## src/rtl/ram_bist_pkg.sv

```systemverilog
// ram_bist_pkg: shared types and constants for the March C- RAM BIST controller.
//   bist_state_t   controller state encoding
//   march_elem_t   one march element: direction, read/expect, write/value
//   march_elem()   the M0-M5 element table, indexed by element number
package ram_bist_pkg;

    typedef enum logic [2:0] {
        ST_IDLE     = 3'd0,
        ST_WR_ONLY  = 3'd1,
        ST_RD_ISSUE = 3'd2,
        ST_RD_CHK   = 3'd3,
        ST_DONE     = 3'd4
    } bist_state_t;

    // Values are 1-bit backgrounds; they are replicated across the data width.
    typedef struct packed {
        logic down;
        logic rd_en;
        logic rd_val;
        logic wr_en;
        logic wr_val;
    } march_elem_t;

    localparam int         NUM_ELEM = 6;
    localparam logic [7:0] ZERO_BG  = 8'h00;
    localparam logic [7:0] ONE_BG   = 8'hFF;

    // Bit order: {down, rd_en, rd_val, wr_en, wr_val}
    function automatic march_elem_t march_elem(input logic [2:0] idx);
        case (idx)
            3'd0:    march_elem = march_elem_t'(5'b0_0_0_1_0); // up   (w0)
            3'd1:    march_elem = march_elem_t'(5'b0_1_0_1_1); // up   (r0,w1)
            3'd2:    march_elem = march_elem_t'(5'b0_1_1_1_0); // up   (r1,w0)
            3'd3:    march_elem = march_elem_t'(5'b1_1_0_1_1); // down (r0,w1)
            3'd4:    march_elem = march_elem_t'(5'b1_1_1_1_0); // down (r1,w0)
            3'd5:    march_elem = march_elem_t'(5'b0_1_0_0_0); // up   (r0)
            default: march_elem = march_elem_t'(5'b0);
        endcase
    endfunction

endpackage

```

## src/rtl/bist_addr_gen.sv

```systemverilog
// bist_addr_gen: loadable up/down address counter for the march elements.
//   clk, rst    clock, synchronous active-high reset
//   load        load the first address of the direction given by load_down
//   load_down   1: load all-ones (descending), 0: load zero (ascending)
//   step        advance one address in the direction given by down
//   down        direction of the element currently running
//   addr        current address
//   first/last  addr is the first/last address for direction down
module bist_addr_gen #(
    parameter int ADDR_W = 10
) (
    input  logic              clk,
    input  logic              rst,
    input  logic              load,
    input  logic              load_down,
    input  logic              step,
    input  logic              down,
    output logic [ADDR_W-1:0] addr,
    output logic              first,
    output logic              last
);
    localparam logic [ADDR_W-1:0] ONE = ADDR_W'(1);

    always_ff @(posedge clk) begin
        if (rst)
            addr <= '0;
        else if (load)
            addr <= {ADDR_W{load_down}};
        else if (step)
            addr <= down ? addr - ONE : addr + ONE;
    end

    assign first = down ? (addr == '1) : (addr == '0);
    assign last  = down ? (addr == '0) : (addr == '1);

endmodule

```

## src/rtl/ram_bist_ctrl.sv

```systemverilog
// ram_bist_ctrl: March C- BIST controller for a dual-address RAM.
//   ram_clk, ram_rst          clock, synchronous active-high reset
//   bist_start                one-cycle start request (ignored while busy)
//   ram_rd_dat                RAM read data, one cycle after ram_rd_addrs
//   ram_rd_addrs              RAM read address
//   ram_wrt_addrs/_en/_dat    RAM write port
//   bist_busy, bist_done      test running / finished (done sticky)
//   bist_fail, fail_addr,     sticky fail flag and first-miscompare
//   fail_elem, fail_data      location, element and read data
//   err_cnt                   saturating miscompare count
// Build option: BIST_STOP_ON_FAIL_EN ends the test on the first miscompare
// and suppresses that cycle's write.
//
// state       | meaning
// ST_IDLE     | waiting for bist_start
// ST_WR_ONLY  | write-only element (M0), one write per cycle
// ST_RD_ISSUE | read address presented to RAM
// ST_RD_CHK   | read data compared; write of same address if element writes
// ST_DONE     | test complete, results held until next start
module ram_bist_ctrl
    import ram_bist_pkg::*;
#(
    parameter int ADDR_W = 10,
    parameter int DATA_W = 8
) (
    input  logic              ram_clk,
    input  logic              ram_rst,
    input  logic              bist_start,
    input  logic [DATA_W-1:0] ram_rd_dat,
    output logic [ADDR_W-1:0] ram_rd_addrs,
    output logic [ADDR_W-1:0] ram_wrt_addrs,
    output logic              ram_wrt_en,
    output logic [DATA_W-1:0] ram_wrt_dat,
    output logic              bist_busy,
    output logic              bist_done,
    output logic              bist_fail,
    output logic [ADDR_W-1:0] fail_addr,
    output logic [2:0]        fail_elem,
    output logic [DATA_W-1:0] fail_data,
    output logic [15:0]       err_cnt
);
    bist_state_t       state, state_nxt;
    logic [2:0]        elem;
    march_elem_t       cur, nxt;
    logic [ADDR_W-1:0] addr;
    logic              addr_last, addr_first_unused;
    logic              start_ok, final_elem, miscmp, abort, adv;
    logic              ag_load, ag_load_down, ag_step;

    assign start_ok   = bist_start && (state == ST_IDLE || state == ST_DONE);
    assign final_elem = (elem == 3'(NUM_ELEM - 1));
    assign cur        = march_elem(elem);
    assign nxt        = march_elem(final_elem ? elem : elem + 3'd1);
    assign miscmp     = (state == ST_RD_CHK) && cur.rd_en &&
                        (ram_rd_dat != {DATA_W{cur.rd_val}});
`ifdef BIST_STOP_ON_FAIL_EN
    assign abort = miscmp;
`else
    assign abort = 1'b0;
`endif
    // adv: the current address is finished this cycle
    assign adv          = (state == ST_WR_ONLY) || (state == ST_RD_CHK && !abort);
    assign ag_load      = start_ok || (adv && addr_last && !final_elem);
    assign ag_load_down = start_ok ? march_elem(3'd0).down : nxt.down;
    assign ag_step      = adv && !addr_last;

    bist_addr_gen #(.ADDR_W(ADDR_W)) u_addr_gen (
        .clk       (ram_clk),
        .rst       (ram_rst),
        .load      (ag_load),
        .load_down (ag_load_down),
        .step      (ag_step),
        .down      (cur.down),
        .addr      (addr),
        .first     (addr_first_unused),
        .last      (addr_last)
    );

    always_ff @(posedge ram_clk) begin
        if (ram_rst)
            state <= ST_IDLE;
        else
            state <= state_nxt;
    end

    always_comb begin
        state_nxt = state;
        unique case (state)
            ST_IDLE, ST_DONE:
                if (start_ok)
                    state_nxt = march_elem(3'd0).rd_en ? ST_RD_ISSUE : ST_WR_ONLY;
            ST_WR_ONLY:
                if (addr_last)
                    state_nxt = final_elem ? ST_DONE :
                                (nxt.rd_en ? ST_RD_ISSUE : ST_WR_ONLY);
            ST_RD_ISSUE:
                state_nxt = ST_RD_CHK;
            ST_RD_CHK:
                if (abort)
                    state_nxt = ST_DONE;
                else if (addr_last)
                    state_nxt = final_elem ? ST_DONE :
                                (nxt.rd_en ? ST_RD_ISSUE : ST_WR_ONLY);
                else
                    state_nxt = ST_RD_ISSUE;
            default:
                state_nxt = ST_IDLE;
        endcase
    end

    always_comb begin
        bist_busy     = (state == ST_WR_ONLY) || (state == ST_RD_ISSUE) ||
                        (state == ST_RD_CHK);
        bist_done     = (state == ST_DONE);
        ram_wrt_en    = (state == ST_WR_ONLY) ||
                        ((state == ST_RD_CHK) && cur.wr_en && !abort);
        ram_wrt_dat   = ram_wrt_en ? {DATA_W{cur.wr_val}} : '0;
        ram_wrt_addrs = addr;
        ram_rd_addrs  = addr;
    end

    always_ff @(posedge ram_clk) begin
        if (ram_rst || start_ok)
            elem <= 3'd0;
        else if (adv && addr_last && !final_elem)
            elem <= elem + 3'd1;
    end

    always_ff @(posedge ram_clk) begin
        if (ram_rst || start_ok) begin
            bist_fail <= 1'b0;
            fail_addr <= '0;
            fail_elem <= 3'd0;
            fail_data <= '0;
            err_cnt   <= 16'h0000;
        end else if (miscmp) begin
            if (err_cnt != 16'hFFFF)
                err_cnt <= err_cnt + 16'h0001;
            if (!bist_fail) begin
                bist_fail <= 1'b1;
                fail_addr <= addr;
                fail_elem <= elem;
                fail_data <= ram_rd_dat;
            end
        end
    end

endmodule

```

## config.mk

```make
export PLATFORM = asap7
export DESIGN_NAME = ram_bist_ctrl
export DESIGN_NICKNAME = d
export VERILOG_FILES = /design/src/rtl/ram_bist_pkg.sv /design/src/rtl/bist_addr_gen.sv /design/src/rtl/ram_bist_ctrl.sv
export SDC_FILE = /design/constraint.sdc
export NUM_CORES = 1
export LEC_CHECK = 0
export BUFFER_PORTS_ARGS = -buffer_cell BUFx2_ASAP7_75t_R
export CORE_ASPECT_RATIO = 0.7
export CORE_UTILIZATION = 55
export CORNER = BC
export CTS_CLUSTER_DIAMETER = 30
export CTS_CLUSTER_SIZE = 12
export DETAILED_ROUTE_END_ITERATION = 12
export PLACE_DENSITY = 0.82
export RECOVER_POWER = 25
export SETUP_SLACK_MARGIN = 2.0
export SLEW_MARGIN = 20
export SYNTH_ARGS = -nofsm -noshare
export SYNTH_HDL_FRONTEND = slang
export SYNTH_SLANG_ARGS = --single-unit
```

## constraint.sdc

```tcl
# times in ps, capacitances in fF
create_clock -name ram_clk -period 360 [get_ports ram_clk]
set_clock_uncertainty 20 [all_clocks]
set_input_delay 90 -clock ram_clk [delete_from_list [all_inputs] [get_ports ram_clk]]
set_output_delay 90 -clock ram_clk [all_outputs]
set_load 2 [all_outputs]
```

## asap7_excerpts/config.mk

```make
# Some lines of asap7/config.mk
# The design's config.mk overrides what is set with ?=.
export DONT_USE_CELLS          = *x1p*_ASAP7* *xp*_ASAP7*
export DONT_USE_CELLS          += SDF* ICG*
export PLACE_DENSITY ?= 0.60
export MIN_ROUTING_LAYER       ?= M2
export MIN_CLK_ROUTING_LAYER   ?= M4
export MAX_ROUTING_LAYER       ?= M7
```

## asap7_excerpts/tech.lef

```lef
# Some lines of asap7/lef/asap7_tech_1x_201209.lef
LAYER M2
  TYPE ROUTING ;
  DIRECTION HORIZONTAL ;
  WIDTH 0.018 ;
  PITCH 0.045 0.036 ;
END M2
LAYER M3
  TYPE ROUTING ;
  DIRECTION VERTICAL ;
  PITCH 0.036 ;
  WIDTH 0.018 ;
END M3
LAYER M4
  TYPE ROUTING ;
  DIRECTION HORIZONTAL ;
  PITCH 0.048 ;
  WIDTH 0.024 ;
END M4
LAYER M5
  TYPE ROUTING ;
  DIRECTION VERTICAL ;
  PITCH 0.048 ;
  WIDTH 0.024 ;
END M5
LAYER M6
  TYPE ROUTING ;
  DIRECTION HORIZONTAL ;
  PITCH 0.064 ;
  WIDTH 0.032 ;
END M6
LAYER M7
  TYPE ROUTING ;
  DIRECTION VERTICAL ;
  PITCH 0.064 ;
  WIDTH 0.032 ;
  TYPE ROUTING ;
  DIRECTION VERTICAL ;
END M7
# Some lines of asap7/lef/asap7sc7p5t_28_R_1x_220121a.lef
SITE asap7sc7p5t
  CLASS CORE ;
  SIZE 0.054 BY 0.270 ;
END asap7sc7p5t
```

## asap7_excerpts/setRC.tcl

```tcl
# Some lines of asap7/setRC.tcl
# Resistance in kohm and capacitance in fF, per um of wire. Final timing uses extracted values instead.
set_layer_rc -layer M2 -resistance 4.62311E-02 -capacitance 1.84542E-01
set_layer_rc -layer M3 -resistance 3.63251E-02 -capacitance 1.53955E-01
set_layer_rc -layer M4 -resistance 2.03083E-02 -capacitance 1.89434E-01
set_layer_rc -layer M5 -resistance 1.93005E-02 -capacitance 1.71593E-01
set_layer_rc -layer M6 -resistance 1.18619E-02 -capacitance 1.76146E-01
set_layer_rc -layer M7 -resistance 1.25311E-02 -capacitance 1.47030E-01
set_wire_rc -signal -resistance 3.23151E-02 -capacitance 1.73323E-01
set_wire_rc -clock -resistance 5.13971E-02 -capacitance 1.44549E-01
```

## asap7_excerpts/cells.lib

```liberty
/* Excerpt of the cell library that the flow read, with its values unchanged. Cells: for some kinds
   of gate, the type with the most total area after synthesis (run 1). Some cells of the worst setup
   path after layout (run 1) are included. Delay tables are given for some arcs of that path. Of an
   arc's conditions, only those that set its delay on the path are kept. All files have the units
   and conditions of the first. Other cells, attributes and tables are omitted. */
/* asap7/lib/NLDM/asap7sc7p5t_INVBUF_RVT_FF_nldm_220122.lib.gz */
library (asap7sc7p5t_INVBUF_RVT_FF_nldm_211120) {
  delay_model : table_lookup;
  capacitive_load_unit (1,ff);
  leakage_power_unit : "1pW";
  time_unit : "1ps";
  voltage_unit : "1V";
  input_threshold_pct_fall : 50;
  input_threshold_pct_rise : 50;
  nom_temperature : 0;
  nom_voltage : 0.77;
  output_threshold_pct_fall : 50;
  output_threshold_pct_rise : 50;
  slew_lower_threshold_pct_fall : 10;
  slew_lower_threshold_pct_rise : 10;
  slew_upper_threshold_pct_fall : 90;
  slew_upper_threshold_pct_rise : 90;
  operating_conditions (PVT_0P77V_0C) {
    process : 1;
    temperature : 0;
    voltage : 0.77;
  }
  cell (INVx1_ASAP7_75t_R) {
    area : 0.04374;
    leakage_power () {
      value : 32.6162;
    }
    pin (Y) {
      direction : output;
      function : "!A";
      max_capacitance : 46.08;
    }
    pin (A) {
      direction : input;
      capacitance : 0.683716;
    }
  }
}
/* asap7/lib/NLDM/asap7sc7p5t_OA_RVT_FF_nldm_211120.lib.gz */
library (asap7sc7p5t_OA_RVT_FF_nldm_211120) {
  cell (OA211x2_ASAP7_75t_R) {
    area : 0.11664;
    leakage_power () {
      value : 109.87;
    }
    pin (Y) {
      direction : output;
      function : "(A1 * B * C) + (A2 * B * C)";
      max_capacitance : 92.16;
    }
    pin (A1) {
      direction : input;
      capacitance : 0.541166;
    }
    pin (A2) {
      direction : input;
      capacitance : 0.570419;
    }
    pin (B) {
      direction : input;
      capacitance : 0.437017;
    }
    pin (C) {
      direction : input;
      capacitance : 0.447261;
    }
  }
}
/* asap7/lib/NLDM/asap7sc7p5t_SIMPLE_RVT_FF_nldm_211120.lib.gz */
library (asap7sc7p5t_SIMPLE_RVT_FF_nldm_250407) {
  lu_table_template (delay_template_7x7) {
    variable_1 : input_net_transition;
    variable_2 : total_output_net_capacitance;
  }
  cell (FAx1_ASAP7_75t_R) {
    area : 0.20412;
    pin (CON) {
      direction : output;
      function : "(!A * !B) + (!A * !CI) + (!B * !CI)";
      max_capacitance : 46.08;
      timing () {
        related_pin : "CI";
        timing_sense : negative_unate;
        timing_type : combinational;
        when : "(A * !B)";
        cell_fall (delay_template_7x7) {
          index_1 ("5, 10, 20, 40, 80, 160, 320");
          index_2 ("0.72, 1.44, 2.88, 5.76, 11.52, 23.04, 46.08");
          values ( \
            "10.9892, 14.0294, 19.9788, 31.7355, 55.1373, 101.879, 195.346", \
            "12.4386, 15.5025, 21.48, 33.2613, 56.6808, 103.44, 196.913", \
            "15.3452, 18.5059, 24.4997, 36.3204, 59.7828, 106.553, 200.036", \
            "19.2568, 23.4233, 30.4684, 42.4802, 65.9482, 112.765, 206.252", \
            "24.2047, 29.6151, 38.8998, 53.9053, 78.3794, 125.249, 218.742", \
            "30.1801, 37.2975, 49.3791, 69.267, 100.411, 150.234, 243.798", \
            "37.2115, 46.3424, 62.2412, 88.3059, 129.615, 193.806, 293.949" \
          );
        }
      }
    }
    pin (SN) {
      direction : output;
      function : "(A * B * !CI) + (A * !B * CI) + (!A * B * CI) + (!A * !B * !CI)";
      max_capacitance : 46.08;
    }
    pin (A) {
      direction : input;
      capacitance : 2.04328;
    }
    pin (B) {
      direction : input;
      capacitance : 2.24198;
    }
    pin (CI) {
      direction : input;
      capacitance : 1.65129;
    }
  }
  cell (NAND2x1_ASAP7_75t_R) {
    area : 0.08748;
    cell_leakage_power : 73.0228;
    leakage_power () {
      value : 73.0228;
    }
    pin (Y) {
      direction : output;
      function : "(!A) + (!B)";
      max_capacitance : 46.08;
    }
    pin (A) {
      direction : input;
      capacitance : 1.07898;
    }
    pin (B) {
      direction : input;
      capacitance : 1.08055;
    }
  }
  cell (XNOR2x2_ASAP7_75t_R) {
    area : 0.16038;
    cell_leakage_power : 154.365;
    leakage_power () {
      value : 154.365;
    }
    pin (Y) {
      direction : output;
      function : "(A * B) + (!A * !B)";
      max_capacitance : 92.16;
      timing () {
        related_pin : "A";
        timing_sense : positive_unate;
        timing_type : combinational;
        when : "B";
        cell_fall (delay_template_7x7) {
          index_1 ("5, 10, 20, 40, 80, 160, 320");
          index_2 ("1.44, 2.88, 5.76, 11.52, 23.04, 46.08, 92.16");
          values ( \
            "19.1908, 21.7799, 26.0203, 33.4088, 47.1331, 73.9923, 127.512", \
            "20.3471, 22.9369, 27.1936, 34.5865, 48.3109, 75.1787, 128.693", \
            "22.6129, 25.1896, 29.4465, 36.849, 50.5822, 77.4569, 130.965", \
            "26.4288, 29.0788, 33.386, 40.836, 54.5999, 81.4859, 134.965", \
            "32.181, 34.9528, 39.3956, 46.9891, 60.845, 87.7633, 141.251", \
            "40.812, 43.7917, 48.5081, 56.3657, 70.256, 97.2051, 150.784", \
            "53.9409, 57.2352, 62.3447, 70.5656, 84.826, 111.843, 165.368" \
          );
        }
      }
    }
    pin (A) {
      direction : input;
      capacitance : 1.08224;
    }
    pin (B) {
      direction : input;
      capacitance : 1.01434;
    }
  }
}
/* asap7/lib/NLDM/asap7sc7p5t_SEQ_RVT_FF_nldm_220123.lib */
library (asap7sc7p5t_SEQ_RVT_FF_nldm_220123) {
  lu_table_template (delay_template_7x7) {
    variable_1 : input_net_transition;
    variable_2 : total_output_net_capacitance;
  }
  cell (DFFHQNx1_ASAP7_75t_R) {
    area : 0.2916;
    leakage_power () {
      value : 150.698;
    }
    pin (QN) {
      direction : output;
      function : "IQN";
      max_capacitance : 46.08;
      timing () {
        related_pin : "CLK";
        timing_sense : non_unate;
        timing_type : rising_edge;
        cell_rise (delay_template_7x7) {
          index_1 ("5, 10, 20, 40, 80, 160, 320");
          index_2 ("0.72, 1.44, 2.88, 5.76, 11.52, 23.04, 46.08");
          values ( \
            "33.7549, 37.0862, 42.5329, 51.6495, 67.6078, 98.0141, 158.312", \
            "35.3278, 38.6193, 44.0722, 53.2093, 69.1807, 99.5755, 159.863", \
            "37.8917, 41.225, 46.6707, 55.7888, 71.7458, 102.15, 162.447", \
            "41.5975, 44.9369, 50.3807, 59.4977, 75.4545, 105.863, 166.15", \
            "46.4214, 49.7606, 55.2055, 64.3239, 80.2705, 110.691, 170.977", \
            "52.6827, 56.0193, 61.4665, 70.5944, 86.5556, 116.977, 177.287", \
            "60.1412, 63.481, 68.9239, 78.0464, 94.0076, 124.42, 184.711" \
          );
        }
      }
    }
    pin (CLK) {
      direction : input;
      capacitance : 0.52201;
    }
    pin (D) {
      direction : input;
      capacitance : 0.62135;
    }
    ff (IQN,IQNN) {
      clocked_on : "CLK";
      next_state : "!D";
    }
  }
}
```

Yosys cells after proc, flatten, opt, wreduce, memory -nomap -nowiden:

Cells that the tools add are included.

* flip-flop bits (word level): 54
* bits in latches: 0
* bits in writable memories: 0
* ROM bits: 0
* bits of input ports: 11
* output and inout bits: 69
* word-level logic and storage cells: 72
* memories: 0

* add/subtract/negate cells: 4
* multiply operators: 0
* div/mod/pow operators: 0
* magnitude comparators: 0
* eq/ne operators: 19
* shift-type cells: 0
* mux-type cells: 15
* bitwise logic cells: 1
* reductions and logical operators: 25

Operators with widths (count)
* one-hot mux 5 bit (6 select lines): 2
* 2-to-1 mux 10 bit: 3
* equality test 3 x 2 -> 1 bit (second input constant): 6
* adder 16 x 1 -> 16 bit (second input constant): 1
* inequality test 16 bit (second input constant): 1
* equality test 3 bit (second input constant): 5
* 2-to-1 mux 3 bit: 5
* one-hot mux 3 bit (4 select lines): 1
* adder 10 x 1 -> 10 bit (second input constant): 1
* equality test 10 bit (second input constant): 1
* zero test 10 bit: 1
* subtractor 10 x 1 -> 10 bit (second input constant): 1
* equality test 3 x 1 -> 1 bit (second input constant): 3
* zero test 3 bit: 3
* 2-to-1 mux 8 bit: 1
* inequality test 8 bit: 1
* logical AND 1 bit: 7
* logical OR 1 bit: 7
* AND reduction 2 bit: 3
* inequality test 2 bit (second input constant): 2
* adder 3 x 1 -> 3 bit (second input constant): 1
* zero test 1 bit: 2
* 2-to-1 mux 1 bit: 2
* 2-to-1 mux 2 bit: 1
* 3 further kinds: 3

Depth between registers and ports, before layout:

Gate-level depths: netlist (run 1).

* depth after elaboration: 8
* depth in mapped cells: 12
* mapped depth without buffers: 11

Hierarchy:

A second synthesis (run 1) with hierarchy kept.

* cell total of the unflattened synthesis: 423
* area, all modules: 50.666 sq um

Modules (own cells, without submodules)
* ram_bist_ctrl: times used 1, cells each 291, area each 34.496 sq um, seq. area each 12.830 sq um
* bist_addr_gen: times used 1, cells each 132, area each 16.169 sq um, seq. area each 2.916 sq um

Worst setup path before layout (run 1):

Ideal clock, no wire load.

* path type: register to register
* from: reg elem[2]
* to: reg u_addr_gen.addr[8]
* library setup time: 13.2 ps
* data arrival time: 268.6 ps
* data required time: 326.8 ps
* path slack: 58.2 ps
* stages on the path, launching flop included: 13
* path buffers: 1
* period minus slack after synthesis: 301.8 ps
* cells stage by stage: DFFHQNx1 -> BUFx6f -> INVx1 -> OR3x1 -> AND2x2 -> INVx1 -> FAx1 -> OR2x4 -> OR3x1 -> AO32x1 -> XNOR2x2 -> OA21x2 -> AOI211x1

* word-level cells in the longest chain between the ends: 7
* elaborated cells between the ends (all ways): 28
* classes of those cells: 1 x add/sub; 10 x eq/ne; 8 x mux; 9 x reduce/logical

RTL lines
* start: declaration: RTL line ram_bist_ctrl.sv:43 `logic [2:0] elem;`
* start signal: assignment: RTL line ram_bist_ctrl.sv:126 `elem <= elem + 3'd1;`
* parallel branches: the longest is 7 deep, another holds adder 3 x 1 -> 3 bit
* end signal: assignment: RTL line bist_addr_gen.sv:28 `addr <= {ADDR_W{load_down}};`
* end signal: assignment: RTL line bist_addr_gen.sv:30 `addr <= down ? addr - ONE : addr + ONE;`
* end: declaration: RTL line bist_addr_gen.sv:18 `output logic [ADDR_W-1:0] addr,`

Several ways; the timed one is not identified. The select of a mux whose other input is x is not followed.
A chain may end at the register's enable or synchronous reset.

Worst setup path after layout (run 1):

* from: reg elem[0]
* to: reg u_addr_gen.addr[8]

Same word-level chain as after synthesis.

Use of the excerpt's cells after synthesis (run 1):

Instances and area
* DFFHQNx1: count 54, area 15.746 sq um
* NAND2x1: count 33, area 2.887 sq um
* OA211x2: count 22, area 2.566 sq um
* XNOR2x2: count 16, area 2.566 sq um
* INVx1: count 56, area 2.449 sq um
* FAx1: count 1, area 0.204 sq um
* other types (35): count 186, area 19.479 sq um
* total: count 368, area 45.898 sq um

Worst setup path after layout (run 1), arc by arc:

Extracted parasitics: loads include the wires, and delays are computed at the effective capacitance, not at the whole load.

* path type: register to register
* clock arrival at the launching flip-flop: 43.4 ps

Arcs
* DFFHQNx1: pins CLK -> QN, edges rise -> rise, wire delay to the input 0.0 ps, slew at the input 22.0 ps, load capacitance 9.23 fF, cell delay 65.4 ps, arrival at the output 108.8 ps
* INVx2: pins A -> Y, edges rise -> fall, wire delay to the input 0.4 ps, slew at the input 64.1 ps, load capacitance 1.59 fF, cell delay 10.5 ps, arrival at the output 119.8 ps
* OR3x1: pins A -> Y, edges fall -> fall, wire delay to the input 0.1 ps, slew at the input 14.8 ps, load capacitance 3.93 fF, cell delay 30.0 ps, arrival at the output 149.9 ps
* AND2x2: pins A -> Y, edges fall -> fall, wire delay to the input 0.3 ps, slew at the input 25.1 ps, load capacitance 5.56 fF, cell delay 26.8 ps, arrival at the output 177.0 ps
* INVx1: pins A -> Y, edges fall -> rise, wire delay to the input 0.2 ps, slew at the input 18.0 ps, load capacitance 1.77 fF, cell delay 11.9 ps, arrival at the output 189.1 ps
* FAx1: pins CI -> CON, edges rise -> fall, wire delay to the input 0.2 ps, slew at the input 15.3 ps, load capacitance 2.93 fF, cell delay 23.2 ps, arrival at the output 212.5 ps
* OR2x4: pins A -> Y, edges fall -> fall, wire delay to the input 0.2 ps, slew at the input 40.0 ps, load capacitance 1.34 fF, cell delay 29.6 ps, arrival at the output 242.3 ps
* OR3x1: pins C -> Y, edges fall -> fall, wire delay to the input 0.1 ps, slew at the input 9.2 ps, load capacitance 0.67 fF, cell delay 20.3 ps, arrival at the output 262.7 ps
* AO32x1: pins A3 -> Y, edges fall -> fall, wire delay to the input 0.1 ps, slew at the input 9.2 ps, load capacitance 1.17 fF, cell delay 24.3 ps, arrival at the output 287.1 ps
* XNOR2x2: pins A -> Y, edges fall -> fall, wire delay to the input 0.1 ps, slew at the input 11.6 ps, load capacitance 0.86 fF, cell delay 19.6 ps, arrival at the output 306.8 ps
* OA21x2: pins A2 -> Y, edges fall -> fall, wire delay to the input 0.1 ps, slew at the input 7.0 ps, load capacitance 1.08 fF, cell delay 16.8 ps, arrival at the output 323.7 ps
* AOI211x1: pins B -> Y, edges fall -> rise, wire delay to the input 0.1 ps, slew at the input 7.5 ps, load capacitance 0.70 fF, cell delay 9.8 ps, arrival at the output 333.6 ps

* data arrival time: 333.7 ps
* data required time: 372.3 ps
* path slack: 38.7 ps

==> results.yml, run 1 <==
outcome:
  status: "complete, no violations"
placed_design:
  place.detailed.hpwl_um: 656
  place_ws_ps: 47.9
  place_congestion: 0.568
  place_area_um2: 50.2
  port_buffers: 79
finish:
  num-nets-final: 432
  layout-drive-gt1-share_pct: 44.2
  design_area_um2: 51.5
  syn_to_final_growth_pct: 12.2
  n_fill_cell: 413
  antenna_cells: 0
floorplan:
  die_w_um: 12.9
  start_util_pct: 55.9
  pin_count: 80
  row_count: 28
  fp.dieArea_um2: 125
  coreArea_um2: 82.1
  die_h_um: 9.64
logic_synthesis:
  synth_seq_cells: 54
  yosysSeqAreaShare_pct: 34.3
  synthCells: 368
  synth_fp_nets: 380
  synth_area_leader_cell: "DFFHQNx1"
  synth_top_area_share_pct: 34.3
  yosysWarningCount: 1
  synth_cell_types: 41
  synth_area_um2: 45.9
  synth_area_leaders: "DFFHQNx1 34%, NAND2x1 6.3%, OA211x2 5.6%"
  avgSynthCellArea_um2: 0.125
power_and_ir_drop:
  p_leak_nw: 33.4
  total_power_mw: 0.732
  irDropWorstVdd_mv: 4.88
  powerDensity_mw_per_mm2: 14200
grt:
  grt_pass1_wl_mm: 1.38
  grt_pass1_vias: 3037
  gr-total-overflow: 0
  grt_max_degree: 29
  grt.total_usage_pct: 8.39
sta:
  slew_viol_final: 0
  rsz0062_at_grt: "false"
  fmax_ghz: 3.11
  hold_viol: 0
  fin_ws_ps: 38.7
  period_share_pct: 89.3
  worstMarginPinSlew_ps: 96.1
  finalSetupViolCount: 0
  relSlewSlack_pct: 70.0
  setup_tns_ps: 0
  period_minus_slack_ps: 321
clock_tree:
  cts.reportedPaths.clkPinSlew_ps: 23
  cts_sinks: 54
  ctsResizeCount: 0
  numCtsBuffers: 5
  clk_latency_ps: 44
  cts_root_buf: "BUFx4"
  hold_buffers: 0
  tritoncts: "done"
  cts_setup_buffers: 0
  clockBufferDepth: 2
  cts_max_level: 2
critical_path:
  crit_path_start: "elem[0]"
  critPathKind: "flop to flop"
  cp-end-kind: "flop"
  rr_startpoint: "elem[0]"
  cp.required_ps: 372
  crit_fanout: 10
  r2r_cells: 11
  worst_setup_path_start_kind: "flop"
  cp.arrival_ps: 334
routing:
  firstDrtPassIters: 3
  wl_per_cell_um: 1.79
  drt-initial-drc-count: 69
  drc: 0
  drtAntennaViolNets: 0
  routed_wl_um: 856
  viasPerCell: 7.04
  num_vias: 3359
hold_path:
  hold_class: "flop to flop"
  min_path_cells: 2
  min_from: "err_cnt[15]"
flow_run:
  maxCapViolations: 0
flip-flops by register name, indices dropped and copies added, names as in the netlist:
register         flops
bist_fail            1
elem                 3
err_cnt             16
fail_addr           10
fail_data            8
fail_elem            3
state                3
u_addr_gen.addr     10
critical path, cell delays in order, from the launching register on:
cell and delay, ps:
DFFHQNx1 65, INVx2 11, OR3x1 30, AND2x2 27, INVx1 12, FAx1 23, OR2x4 30, OR3x1 20
AO32x1 24, XNOR2x2 20, OA21x2 17, AOI211x1 10
power breakdown:
group | switching [mW] | internal (mW) | total (mW)
clock network | 0.0766 | 0.0739 | 0.150
logic | 0.143 | 0.134 | 0.277
registers | 0.0443 | 0.260 | 0.304
routing by layer:
layer  routed length (µm)  track usage (%)  vias to the layer above
M7                      0                0                        -
M6                      0                0                        0
M5                     38             2.78                        0
M4                     98             2.90                       46
M3                    351             14.4                      216
M2                    367             21.1                     1779
M1                      -                -                     1318
per-stage QoR:
step,hold WS (ps),instances,utilization (%)
5_1_grt,30.3,477,62.8
3_5_place_dp,28.3,469,61.2
4_1_cts,29.0,477,62.8
3_3_place_gp,28.0,469,61.2
6_report,28.7,477,62.8
2_1_floorplan,25.8,368,-
synth_stat cells:
cell type  count
AND2x2        14
AND3x1        18
AND3x2         2
AND3x4         1
AND4x1         3
AND4x2         1
AND5x1         4
AO211x2        1
AO21x1         5
AO22x1         1
AO32x1         3
AOI211x1       9
AOI21x1        2
AOI221x1       1
BUFx2         27
BUFx3          4
BUFx4f         1
BUFx6f         7
BUFx8          1
DFFHQNx1      54
FAx1           1
INVx1         56
INVx2          1
NAND2x1       33
NOR2x1         4
NOR3x1         2
NOR3x2         1
OA211x2       22
OA21x2        18
OA22x2         2
OAI21x1       11
OR2x2          8
OR2x4          1
OR3x1         17
OR3x2          3
OR3x4          1
OR4x1          3
OR4x2          1
OR5x1          7
XNOR2x1        1
XNOR2x2       16
layout make-up:
| class | count | area, µm² | area share (%) |
|---|---|---|---|
| clock inverter | 1 | 0.321 | 0.623 |
| sequential | 54 | 15.7 | 30.6 |
| multi-input combinational | 217 | 24.0 | 46.6 |
| timing repair buffer | 85 | 6.31 | 12.3 |
| tap | 56 | 1.63 | 3.17 |
| inverter | 57 | 2.51 | 4.87 |
| clock buffer | 7 | 0.977 | 1.90 |
cell usage in the layout (no fill, tap or decap), types with 3 or more instances in the layout:
| master | synthesis | routed |
|---|---|---|
| AND2x2 | 14 | 14 |
| AND3x1 | 18 | 18 |
| AND4x1 | 3 | 3 |
| AND5x1 | 4 | 4 |
| AO21x1 | 5 | 5 |
| AO32x1 | 3 | 3 |
| AOI211x1 | 9 | 9 |
| BUFx2 | 27 | 81 |
| BUFx3 | 4 | 3 |
| BUFx4 | 0 | 5 |
| DFFHQNx1 | 54 | 54 |
| INVx1 | 56 | 56 |
| NAND2x1 | 33 | 33 |
| NOR2x1 | 4 | 4 |
| OA211x2 | 22 | 22 |
| OA21x2 | 18 | 18 |
| OAI21x1 | 11 | 11 |
| OR2x2 | 8 | 8 |
| OR3x1 | 17 | 17 |
| OR3x2 | 3 | 3 |
| OR4x1 | 3 | 3 |
| OR5x1 | 7 | 7 |
| XNOR2x2 | 16 | 16 |
logic make-up after synthesis:
group / count (synthesis) / synth area share (%)
compound gates: 75 / 19.9
xor+xnor: 17 / 5.97
fa+ha+maj: 1 / 0.445
buf+inv: 97 / 13.4
flops: 54 / 34.3
simple gates: 124 / 26.0
final timing paths:
kind,to,slack (ps)
setup / recovery,u_addr_gen.addr[8],39
hold / removal,err_cnt[15],29
setup reg to reg,u_addr_gen.addr[8],39
hold reg to reg,err_cnt[15],29
No activity file was read; power rests on OpenSTA's default activity.
==> run 2: changes to the inputs <==
--- a/config.mk
+++ b/config.mk
@@ -7,12 +7,12 @@
 export LEC_CHECK = 0
 export BUFFER_PORTS_ARGS = -buffer_cell BUFx2_ASAP7_75t_R
 export CORE_ASPECT_RATIO = 0.7
-export CORE_UTILIZATION = 55
+export CORE_UTILIZATION = 45
 export CORNER = BC
 export CTS_CLUSTER_DIAMETER = 30
 export CTS_CLUSTER_SIZE = 12
 export DETAILED_ROUTE_END_ITERATION = 12
-export PLACE_DENSITY = 0.82
+export PLACE_DENSITY = 0.69
 export RECOVER_POWER = 25
 export SETUP_SLACK_MARGIN = 2.0
 export SLEW_MARGIN = 20
==> run 2 against run 1 <==
Against the previous run:
- largest cell class unchanged
- cell count is 0.42% higher
- via count is 0.15% lower
- die area is 18% higher
- critical endpoint unchanged
- clock power is 13% lower
- global-route usage is 0.91 points lower
- routed wire length is 5.3% higher
- total power is 2.5% lower
- fmax is 0.32% higher
==> results.yml, run 2 (synthesis results as in run 1) <==
critical_path:
  rr_startpoint: "elem[0]"
  cp.arrival_ps: 332
  regToRegSetupSlack_ps: 40
  worst_setup_path_start_kind: "flop"
  crit_fanout: 10
  critPathKind: "flop to flop"
  cp-end-kind: "flop"
  r2r_cells: 11
  cp.required_ps: 372
  r2r-end: "u_addr_gen.addr[8]"
finish:
  num-nets-final: 431
  reg.largest.list: "err_cnt (16), fail_addr (10), u_addr_gen.addr (10)"
  syn_to_final_growth_pct: 11.4
  final_common_cell: "BUFx2"
  largest_reg_flops: 16
  multi_input_area_um2: 24.0
  final_cell_mix: "79 x BUFx2, 56 x INVx1, 54 x DFFHQNx1, 33 x NAND2x1, 22 x OA211x2"
  n_fill_cell: 515
  regMostFlops: "err_cnt"
  layout-drive-gt1-share_pct: 43.9
  seq_area_um2: 15.7
  antenna_cells: 0
clock_tree:
  cts_max_level: 2
  hold_buffers: 0
  clockBufferDepth: 2
  ctsResizeCount: 0
  clk_latency_ps: 45
  cts.reportedPaths.clkPinSlew_ps: 24
  cts_setup_buffers: 0
  tritoncts: "done"
  numCtsBuffers: 5
  cts_root_buf: "BUFx4"
  cts_sinks: 54
grt:
  grt_pass1_wl_mm: 1.45
  gr-total-overflow: 0
  grt_pass1_vias: 3047
  grt.total_usage_pct: 7.48
  grt_max_degree: 43
sta:
  setup_tns_ps: 0
  rsz0062_at_grt: "false"
  fin_ws_ps: 39.7
  relSlewSlack_pct: 67.4
  period_minus_slack_ps: 320
  slew_viol_final: 0
  period_share_pct: 89.0
  worstMarginPinSlew_ps: 104
  hold_viol: 0
  finalSetupViolCount: 0
  fmax_ghz: 3.12
power_and_ir_drop:
  irDropWorstVdd_mv: 3.09
  powerDensity_mw_per_mm2: 13900
  p_leak_nw: 33.1
placed_design:
  port_buffers: 79
  place_ws_ps: 46.6
  place_congestion: 0.578
  place.detailed.hpwl_um: 672
floorplan:
  die_w_um: 14.1
  start_util_pct: 47.1
  pin_count: 80
  row_count: 30
  coreArea_um2: 97.5
  die_h_um: 10.4
  fp.dieArea_um2: 147
routing:
  viasPerCell: 7.00
  firstDrtPassIters: 4
  wl_m2_um: 394
  drc: 0
  drtAntennaViolNets: 0
  drt-initial-drc-count: 60
  wl_per_cell_um: 1.88
  route.m3.wl_um: 366
  num_vias: 3354
  m4WireLength_um: 107
  routed_wl_um: 901
flow_run:
  maxCapViolations: 0
outcome:
  status: "complete, no violations"
hold_path:
  min_from: "err_cnt[12]"
  hold_class: "flop to flop"
  min_path_cells: 2
  hold_end: "err_cnt[13]"
[run 2: layer usage]
metal  GRT usage [%]  share of wire, %  vias to the layer above
M5              2.39               3.6                        0
M7                 0                 0                        -
M1                 -                 -                     1314
M6                 0                 0                        0
M4              2.91                12                       46
M2              19.2                44                     1763
M3              12.4                41                      231
[run 2: power breakdown]
| group | internal (mW) | switching, mW | total (mW) |
|---|---|---|---|
| registers | 0.260 | 0.0449 | 0.304 |
| clock network | 0.0553 | 0.0754 | 0.131 |
| logic | 0.134 | 0.144 | 0.278 |
[run 2: area by class of cell]
type	instances	area share (%)
timing repair buffer	84	12.2
clock inverter	1	0.228
clock buffer	6	1.45
multi-input combinational	217	47.0
tap	60	3.42
inverter	57	4.90
sequential	54	30.8
[run 2: worst max-delay path, stage by stage (launching register included)]
cell	delay (ps)
DFFHQNx1	64
INVx2	10
OR3x1	29
AND2x2	26
INVx1	12
FAx1	24
OR2x4	30
OR3x1	20
AO32x1	25
XNOR2x2	19
OA21x2	17
AOI211x1	10
[run 2: worst max path at each step]
stage | start | endpoint | cells after the start
6_report | elem[0] | u_addr_gen.addr[8] | 11
4_1_cts | elem[0] | u_addr_gen.addr[8] | 11
5_1_grt | elem[0] | u_addr_gen.addr[8] | 11
3_5_place_dp | elem[0] | u_addr_gen.addr[8] | 11
2_1_floorplan | elem[2] | u_addr_gen.addr[8] | 12
3_3_place_gp | elem[0] | u_addr_gen.addr[8] | 11
[run 2: per-stage QoR]
step / cells / util (%) / area [µm²] / hold WS (ps) / power [mW]
5_1_grt: 479 / 52.4 / 51.1 / 29.9 / 0.736
3_5_place_dp: 472 / 51.5 / 50.3 / 28.2 / 0.592
6_report: 479 / 52.4 / 51.1 / 26.9 / 0.713
3_3_place_gp: 472 / 51.5 / 50.3 / 28.1 / 0.590
2_1_floorplan: 368 / - / 45.9 / 25.8 / 0.569
4_1_cts: 479 / 52.4 / 51.1 / 27.4 / 0.716
